`config.mk`:
```
export PLATFORM = asap7
export DESIGN_NAME = button_conditioner
export DESIGN_NICKNAME = d
export VERILOG_FILES = /design/src/rtl/button_conditioner.sv
export SDC_FILE = /design/constraint.sdc
export NUM_CORES = 1
export LEC_CHECK = 0
export BUFFER_PORTS_ARGS = -buffer_cell BUFx2_ASAP7_75t_R
export CAP_MARGIN = 20
export CORE_MARGIN = 1.2
export CORE_UTILIZATION = 48
export CORNER = BC
export CTS_BUF_LIST = BUFx4_ASAP7_75t_R BUFx8_ASAP7_75t_R BUFx16f_ASAP7_75t_R
export CTS_CLUSTER_DIAMETER = 10
export DETAILED_ROUTE_END_ITERATION = 16
export PLACE_DENSITY = 0.69
export SYNTH_ARGS = -nofsm -noshare
export SYNTH_HDL_FRONTEND = slang
export SYNTH_SLANG_ARGS = --single-unit
export TNS_END_PERCENT = 50
```
`constraint.sdc`:
```
# times in ps, capacitances in fF
create_clock -name clock -period 250 [get_ports clock]
set_input_delay 50 -clock clock [delete_from_list [all_inputs] [get_ports clock]]
set_output_delay 50 -clock clock [all_outputs]
set_load 2 [all_outputs]
```
`src/rtl/button_conditioner.sv`:
```
// Push-button conditioner: per channel synchroniser, debounce,
// press/release strobes and hold-to-auto-repeat.

module button_channel #(
  parameter int DEBOUNCE_CYCLES = 500000,
  parameter int REPEAT_EN       = 1,
  parameter int REPEAT_DELAY    = 25000000,
  parameter int REPEAT_PERIOD   = 5000000
) (
  input  logic clock,
  input  logic reset,
  input  logic butt,
  output logic pressed,
  output logic push,
  output logic release_pulse
);

  localparam int CW   = $clog2(DEBOUNCE_CYCLES + 1);
  localparam int TMAX = (REPEAT_DELAY > REPEAT_PERIOD)
                      ? REPEAT_DELAY : REPEAT_PERIOD;
  localparam int TW   = $clog2(TMAX + 1);

  localparam logic [CW-1:0] D_LAST  = CW'(DEBOUNCE_CYCLES - 1);
  localparam logic [TW-1:0] RD_LAST = TW'(REPEAT_DELAY - 1);
  localparam logic [TW-1:0] RP_LAST = TW'(REPEAT_PERIOD - 1);
  localparam bit            RPT_ON  = (REPEAT_EN != 0);

  typedef enum logic [1:0] {
    IDLE,
    HOLD,
    RPT
  } state_t;

  logic          s1;
  logic          s2;
  logic [CW-1:0] cnt;
  logic          differ;

  state_t        state;
  state_t        state_n;
  logic [TW-1:0] timer;
  logic [TW-1:0] timer_n;
  logic          push_n;
  logic          rel_n;

  // raw input is active-low, so it differs from the level when equal
  assign differ = (s2 == pressed);

  always_ff @(posedge clock or negedge reset) begin
    if (!reset) begin
      s1      <= 1'b1;
      s2      <= 1'b1;
      cnt     <= '0;
      pressed <= 1'b0;
    end else begin
      s1 <= butt;
      s2 <= s1;
      if (!differ) begin
        cnt <= '0;
      end else if (cnt == D_LAST) begin
        cnt     <= '0;
        pressed <= ~pressed;
      end else begin
        cnt <= cnt + CW'(1);
      end
    end
  end

  always_ff @(posedge clock or negedge reset) begin
    if (!reset) begin
      state         <= IDLE;
      timer         <= '0;
      push          <= 1'b0;
      release_pulse <= 1'b0;
    end else begin
      state         <= state_n;
      timer         <= timer_n;
      push          <= push_n;
      release_pulse <= rel_n;
    end
  end

  // a debounced release always takes priority over a repeat tick
  always_comb begin
    state_n = state;
    timer_n = timer;
    push_n  = 1'b0;
    rel_n   = 1'b0;
    unique case (state)
      IDLE: begin
        if (pressed) begin
          push_n  = 1'b1;
          timer_n = '0;
          state_n = HOLD;
        end
      end
      HOLD: begin
        if (!pressed) begin
          rel_n   = 1'b1;
          timer_n = '0;
          state_n = IDLE;
        end else if (RPT_ON && timer == RD_LAST) begin
          push_n  = 1'b1;
          timer_n = '0;
          state_n = RPT;
        end else if (timer != RD_LAST) begin
          timer_n = timer + TW'(1);
        end
      end
      RPT: begin
        if (!pressed) begin
          rel_n   = 1'b1;
          timer_n = '0;
          state_n = IDLE;
        end else if (timer == RP_LAST) begin
          push_n  = 1'b1;
          timer_n = '0;
        end else begin
          timer_n = timer + TW'(1);
        end
      end
      default: begin
        timer_n = '0;
        state_n = IDLE;
      end
    endcase
  end

endmodule

module button_conditioner #(
  parameter int N_BUTTONS       = 2,
  parameter int DEBOUNCE_CYCLES = 500000,
  parameter int REPEAT_EN       = 1,
  parameter int REPEAT_DELAY    = 25000000,
  parameter int REPEAT_PERIOD   = 5000000
) (
  input  logic                 clock,
  input  logic                 reset,
  input  logic [N_BUTTONS-1:0] butt,
  output logic [N_BUTTONS-1:0] pressed,
  output logic [N_BUTTONS-1:0] push,
  output logic [N_BUTTONS-1:0] release_pulse
);

  for (genvar i = 0; i < N_BUTTONS; i++) begin : g_ch
    button_channel #(
      .DEBOUNCE_CYCLES(DEBOUNCE_CYCLES),
      .REPEAT_EN      (REPEAT_EN),
      .REPEAT_DELAY   (REPEAT_DELAY),
      .REPEAT_PERIOD  (REPEAT_PERIOD)
    ) u_ch (
      .clock        (clock),
      .reset        (reset),
      .butt         (butt[i]),
      .pressed      (pressed[i]),
      .push         (push[i]),
      .release_pulse(release_pulse[i])
    );
  end

endmodule

```
==> results of run 1 <==
how the worst min path moves through the flow:
stage	start	endpoint	slack (ps)	cells past startpoint
finish	butt[1]	g_ch[1].u_ch.s1$_DFF_PN1_	8	2
global route	butt[1]	g_ch[1].u_ch.s1$_DFF_PN1_	5	2
CTS	butt[1]	g_ch[1].u_ch.s1$_DFF_PN1_	6	2
detailed placement	g_ch[0].u_ch.s1$_DFF_PN1_	g_ch[0].u_ch.s2$_DFF_PN1_	31	1
global placement	g_ch[0].u_ch.s1$_DFF_PN1_	g_ch[0].u_ch.s2$_DFF_PN1_	31	1
floorplan	reset	g_ch[0].u_ch.s1$_DFF_PN1_	24	0
power breakdown:
| part | switching, uW | leakage (uW) | internal (uW) |
|---|---|---|---|
| Combinational | 34.5 | 0.0334 | 11.7 |
| Clock | 218 | 0.00124 | 122 |
| Sequential | 4.40 | 0.0102 | 343 |
| Total | 257 | 0.0449 | 477 |
repair_timing:
| item | CTS | global route |
|---|---|---|
| endpoints found under the hold margin | 2 | 0 |
| hold buffers | 2 | 0 |
| gates resized for setup | 0 | 0 |
cell usage after synthesis:
cell type	instances
XNOR2x2	10
INVx1	37
OR3x2	1
OA22x2	1
XOR2x2	18
NAND3x1	1
OA211x2	34
AND2x2	13
AO32x1	1
BUFx3	7
OR5x1	12
BUFx4f	2
AND4x2	1
AND4x1	7
BUFx12f	2
OAI21x1	21
AND3x1	31
OR2x2	24
NOR2x1	10
AOI21x1	7
NOR3x1	1
AND5x1	4
DFFASRHQNx1	102
NAND2x1	47
OR4x1	29
BUFx2	16
AO21x2	1
OR3x1	51
OA21x2	23
AO21x1	2
TIEHIx1	1
BUFx6f	1
cell families (layout without fill, tap and decap cells):
family	after synthesis	count (layout)	synth area share (%)
other	1	102	0.05530
AO/OA/AOI/OAI	90	90	12.79
buffers and inverters	65	97	5.438
AND/OR/NAND/NOR	232	232	27.15
XOR/XNOR	28	28	5.677
flip-flops	102	102	48.88
placed cells by master (no fill, tap or decap):
cell	n
AND2x2	13
AND3x1	31
AND4x1	7
AND4x2	1
AND5x1	4
AO21x1	2
AO21x2	1
AO32x1	1
AOI21x1	7
BUFx2	11
BUFx3	30
BUFx4	9
BUFx6f	3
BUFx8	1
DFFASRHQNx1	102
INVx1	37
INVx3	2
INVx4	1
INVx5	3
NAND2x1	47
NAND3x1	1
NOR2x1	10
NOR3x1	1
OA211x2	34
OA21x2	23
OA22x2	1
OAI21x1	21
OR2x2	24
OR3x1	51
OR3x2	1
OR4x1	29
OR5x1	12
TIEHIx1	102
XNOR2x2	10
XOR2x2	18
layout make-up:
type                            count  area share (%)
Clock inverter                      6          0.6061
Sequential cell                   102           43.44
Timing Repair Buffer               44           4.341
Clock buffer                       10           1.229
Inverter                           37           1.818
Tap cell                           92           3.014
Multi-Input combinational cell    350           40.54
Tie cell                          102           5.012
metrics by stage:
step | hold WS (ps) | worst slack (ps) | cells | total power [uW]
6_report | 7.785 | 6.995 | 743 | 734.0
5_1_grt | 4.764 | 7.150 | 743 | 757.6
4_1_cts | 6.003 | 13.83 | 743 | 739.2
3_5_place_dp | 31.30 | 17.13 | 725 | 404.5
3_3_place_gp | 31.03 | 20.20 | 725 | 404.0
2_1_floorplan | 24.21 | 17.97 | 619 | 386.3
layer usage:
layer / part of all wire [%] / up-vias
M1: - / 1979
M2: 39 / 2993
M3: 52 / 241
M4: 6.6 / 26
M5: 1.8 / 0
M6: 0 / 0
M7: 0 / -
flip-flops by register name (all words and copies together) (netlist names):
signal and flops:
g_ch.u_ch.timer 50, g_ch.u_ch.state 4, g_ch.u_ch.s2 2, g_ch.u_ch.push 2
g_ch.u_ch.release_pulse 2, g_ch.u_ch.cnt 38, g_ch.u_ch.s1 2, g_ch.u_ch.pressed 2
==> flow_metrics.py, run 1 <==
metrics = {
    "outcome": {
        "status": "finished clean",
    },
    "cells_and_area": {
        "register_area_sq_um": 38.67,
        "fill_cells": 835,
        "finish.utilization_pct": 56.24,
        "area_growth_pct": 12.53,
        "layout-drive-gt1-share_pct": 28.57,
        "area_used_by_multi_input_combinational_logic_sq_um": 36.09,
        "antenna_cells_inserted": 0,
        "final_area_sq_um": 89.01,
        "number_of_nets_in_the_layout": 650,
    },
    "timing": {
        "final_hold_viol_count": 0,
        "timing.max_slew.rel_slack_pct": 71.08,
        "timing.clock.skew_ps": 3.953,
        "final.min_clock_period_ps": 243.0,
        "finalSetupTns_ps": 0,
        "timing.final.crit_share_pct": 97.20,
        "timing_max_transition_violations_final": 0,
        "timing_worst_slew_pin_value_ps": 92.55,
        "finalSetupViolCount": 0,
        "rsz0062_at_grt": "false",
        "timing.fmax_mhz": 4115,
    },
    "placement": {
        "portBuffers": 9,
        "instance_area_after_placement_sq_um": 87.23,
        "detailed_place_hpwl_um": 930.6,
        "gpl.final_weighted_congestion": 0.5502,
    },
    "grt": {
        "most_crowded_layer_after_global_routing": "M2",
        "global_route.usage.m3_pct": 14.94,
        "grt_use_total_pct": 7.159,
        "first_global_vias": 4966,
        "use_m4_pct": 1.369,
        "gr-usage-m2_pct": 16.70,
        "first_pass_grt_wire_length_mm": 2.228,
        "gr-total-overflow": 0,
        "grt_start_max_net_pins": 26,
    },
    "worst_setup_path": {
        "slowest_delay_ps": 52,
        "worstReg2RegEnd": "g_ch[1].u_ch.timer[12]$_DFFE_PN0P_",
        "endpoint_of_the_most_critical_setup_path": "g_ch[1].u_ch.timer[12]$_DFFE_PN0P_",
        "regToRegSetupSlack_ps": 7,
        "worst_ep_arrival_time_ps": 289,
        "critical_path.top_delay_family": "simple AND/OR/NAND/NOR gates",
        "worst-endpoint-required_ps": 296,
        "worst-r2r-cell-count": 5,
        "crit_path_buf_inv_count": 0,
        "critical_path.endpoint_type": "register",
        "origin_of_the_critical_flop_to_flop_path": "g_ch[1].u_ch.timer[4]$_DFFE_PN0P_",
        "crit_cells": 5,
        "worstSetupStartpoint": "g_ch[1].u_ch.timer[4]$_DFFE_PN0P_",
        "slowest_stage": "DFFASRHQNx1",
        "crit_path_cell_trace": "OR4x1 -> OR2x2 -> OR5x1 -> OA211x2 -> OA211x2",
        "path_common_cell": "OA211x2",
        "worst_setup_path_start_kind": "register",
        "criticalPathCategory": "reg2reg",
        "path_max_fanout": 25,
    },
    "routing": {
        "routed-wl-m4_um": 87,
        "drt-m2-wl_um": 511,
        "dr_total_vias": 5239,
        "antenna_left": 0,
        "drt-pass1-iter-count": 4,
        "via_per_inst": 7.051,
        "drt_wl_total_mm": 1.309,
        "post_drt_wl_per_cell_um": 1.762,
        "m3RoutedLength_um": 686,
        "first_iter_violations": 161,
        "drc": 0,
    },
    "hold_path": {
        "timing.hold.worst.class": "in2reg",
    },
    "floorplan": {
        "die_area_sq_um": 232.1,
        "chipWidth_um": 15.24,
        "initial_core_util_pct": 49.97,
        "io-pin-count": 10,
        "chipHeight_um": 15.24,
        "core_region_area_sq_um": 158.3,
        "fp-row-count": 46,
    },
    "synth": {
        "synth_seq_cells": 102,
        "seq_area_frac_synth_pct": 48.88,
        "synthCells": 518,
        "synthesis.area_sq_um": 79.10,
        "mean_instance_size_in_the_synthesized_netlist_sq_um": 0.1527,
        "synth_top_cell_by_area": "DFFASRHQNx1",
        "ys_top_cells_by_area": "DFFASRHQNx1, OR3x1, NAND2x1",
        "netlist-cell-type-count": 32,
        "yosys_warnings": 1,
        "yosysTopAreaCellShare_pct": 48.88,
    },
    "cts": {
        "cts_made_buffers": 9,
        "htreeDepth": 3,
        "clock-root-buffer": "BUFx4",
        "clkTransAtPathRegs_ps": 23,
        "clk_latency_ps": 51,
        "cts_tree": "done",
        "cts_setup_buffers": 0,
        "cts.path.max_buffers": 2,
        "cts.sinks": 102,
    },
    "power_and_ir_drop": {
        "vdd_drop_max_mv": 2.897,
        "p_leak_uw": 0.04485,
        "powerDensity_mw_per_mm2": 8246,
    },
    "run": {
        "timing.max_cap.violations": 0,
    },
}
(Power assumes the default switching activity.)
==> run 2: changes to the inputs <==
Settings changed: CORE_UTILIZATION 48 to 57, PLACE_DENSITY 0.69 to 0.82.
Clock period 250 ps to 210 ps, I/O delays scaled along.
==> run 2 against run 1 <==
The run now ends with negative setup slack unresolved. Sequential power is 18% higher. Clock power is 18% higher. First-iteration DRC count is 1.2% lower. Combinational power is 36% higher. Clock skew is 0.77 ps higher. Critical path type unchanged. Largest cell class unchanged.
==> flow_metrics.py, run 2 (same netlist as run 1, synthesis figures left out) <==
metrics = {
    "outcome": {
        "status": "complete, but fails checks",
        "violations_in_the_final_reports": "negative setup slack",
    },
    "timing": {
        "timing.fmax_mhz": 4701,
        "timing_worst_slew_pin_value_ps": 110.3,
        "finalSetupViolCount": 11,
        "timing.max_slew.rel_slack_pct": 65.53,
        "timing.clock.skew_ps": 4.722,
        "final.min_clock_period_ps": 212.7,
        "final.setup.worst_slack_ps": -2.729,
        "timing.final.crit_share_pct": 101.3,
        "final_hold_viol_count": 0,
        "timing_max_transition_violations_final": 0,
        "rsz0062_at_grt": "true",
        "finalSetupTns_ps": -19.84,
        "hold_slack_ps": 5.187,
    },
    "cells_and_area": {
        "fill_cells": 655,
        "fin_cells": 809,
        "largest_reg_flops": 50,
        "register_area_sq_um": 38.67,
        "finish.utilization_pct": 70.51,
        "area_used_by_multi_input_combinational_logic_sq_um": 36.26,
        "layout-drive-gt1-share_pct": 36.38,
        "number_of_nets_in_the_layout": 722,
        "regMostFlops": "g_ch.u_ch.timer",
        "layout_top_registers": "g_ch.u_ch.timer (50), g_ch.u_ch.cnt (38), g_ch.u_ch.state (4)",
        "area_growth_pct": 21.27,
        "most-common-layout-cells": "DFFASRHQNx1, TIEHIx1, BUFx3, OR3x1, NAND2x1",
        "antenna_cells_inserted": 0,
    },
    "placement": {
        "gpl.final_weighted_congestion": 0.5696,
        "dp.cells": 780,
        "detailed_place_hpwl_mm": 1.005,
        "portBuffers": 9,
    },
    "worst_setup_path": {
        "crit_path_cell_trace": "OR4x1 -> OR2x2 -> OR5x1 -> OA211x2 -> BUFx3 -> OA211x2",
        "critical_path.endpoint_type": "register",
        "endpoint_of_the_most_critical_setup_path": "g_ch[1].u_ch.timer[13]$_DFFE_PN0P_",
        "slowest_stage": "DFFASRHQNx1",
        "criticalPathCategory": "reg2reg",
        "worst-r2r-cell-count": 6,
        "origin_of_the_critical_flop_to_flop_path": "g_ch[1].u_ch.timer[3]$_DFFE_PN0P_",
        "path_max_fanout": 6,
        "slowest_delay_ps": 46,
        "worst_setup_path_start_kind": "register",
        "worstSetupStartpoint": "g_ch[1].u_ch.timer[3]$_DFFE_PN0P_",
        "worst-endpoint-required_ps": 256,
        "path_common_cell": "OA211x2",
        "regToRegSetupSlack_ps": -3,
        "worstReg2RegEnd": "g_ch[1].u_ch.timer[13]$_DFFE_PN0P_",
        "worst_ep_arrival_time_ps": 258,
    },
    "cts": {
        "cts_tree": "done",
        "clock-root-buffer": "BUFx4",
        "cts_made_buffers": 9,
        "cts.sinks": 102,
        "clk_latency_ps": 51,
        "clkTransAtPathRegs_ps": 23,
        "htreeDepth": 3,
        "cts.path.max_buffers": 2,
    },
    "grt": {
        "first_pass_grt_wire_length_mm": 2.433,
        "first_global_vias": 5353,
        "gr-total-overflow": 0,
        "grt_use_total_pct": 9.138,
        "grt_start_max_net_pins": 31,
    },
    "routing": {
        "via_per_inst": 6.991,
        "drt_wl_total_mm": 1.397,
        "drt-pass1-iter-count": 4,
        "first_iter_violations": 159,
        "antenna_left": 0,
        "dr_total_vias": 5656,
        "post_drt_wl_per_cell_um": 1.727,
        "drc": 0,
    },
    "floorplan": {
        "chipWidth_um": 14.18,
        "core_region_area_sq_um": 136.0,
        "chipHeight_um": 14.18,
        "fp-row-count": 43,
        "initial_core_util_pct": 58.14,
        "die_area_sq_um": 201.0,
        "io-pin-count": 10,
    },
    "power_and_ir_drop": {
        "vdd_drop_max_mv": 4.108,
        "powerDensity_mw_per_mm2": 9114,
        "p_leak_uw": 0.05632,
        "p_total_uw": 874.2,
    },
    "hold_path": {
        "timing.hold.worst.class": "in2async",
    },
    "run": {
        "timing.max_cap.violations": 0,
    },
}
==> run 2: critical path: cells and delay by family (launching register included) <==
kind,cells,cell delay (ps)
AND/OR/NAND/NOR,3,91
AO/OA/AOI/OAI,2,52
flip-flops,1,46
buffers and inverters,1,19
==> run 2: repair_timing <==
item | in CTS | in global routing
gates cloned | 1 | 1
pin swaps | 1 | 12
endpoints found under the hold margin | 2 | 0
endpoints found under the setup margin | 19 | 30
setup buffers | 0 | 7
resized for setup | 3 | 5
hold buffers | 4 | 0
==> run 2: report_power, final <==
group          switching, uW  internal [uW]
Combinational           44.5           18.2
Sequential              2.72            409
Clock                    257            144
==> run 2: per-stage QoR <==
step,setup slack (ps),area (sq um)
final,-2.729,95.92
after CTS,-1.807,95.11
after global routing,-6.476,95.92
after global placement,2.977,92.64
after floorplan,-21.41,83.65
after detailed placement,0.5132,92.64
==> run 2: how the worst min path moves through the flow <==
stage                                             end
after floorplan             g_ch[0].u_ch.s1$_DFF_PN1_
after global placement      g_ch[0].u_ch.s2$_DFF_PN1_
after detailed placement    g_ch[1].u_ch.s2$_DFF_PN1_
after CTS                 g_ch[0].u_ch.push$_DFF_PN0_
after global routing      g_ch[0].u_ch.push$_DFF_PN0_
final                     g_ch[0].u_ch.push$_DFF_PN0_
==> run 2: per-layer routing <==
metal  routed length, um  GRT usage [%]
M3                   758          19.85
M7                     0              0
M5                    29          2.434
M6                     0              0
M4                   124          1.505
M2                   485          20.60
==> run 2: cell type report <==
type                       count  area share (%)
sequential                   102           40.31
multi-input combinational    351           37.80
timing repair buffer         115           10.81
tie                          102           4.651
tap                           86           2.614
inverter                      37           1.702
clock buffer                  10           1.140
clock inverter                 6          0.9728
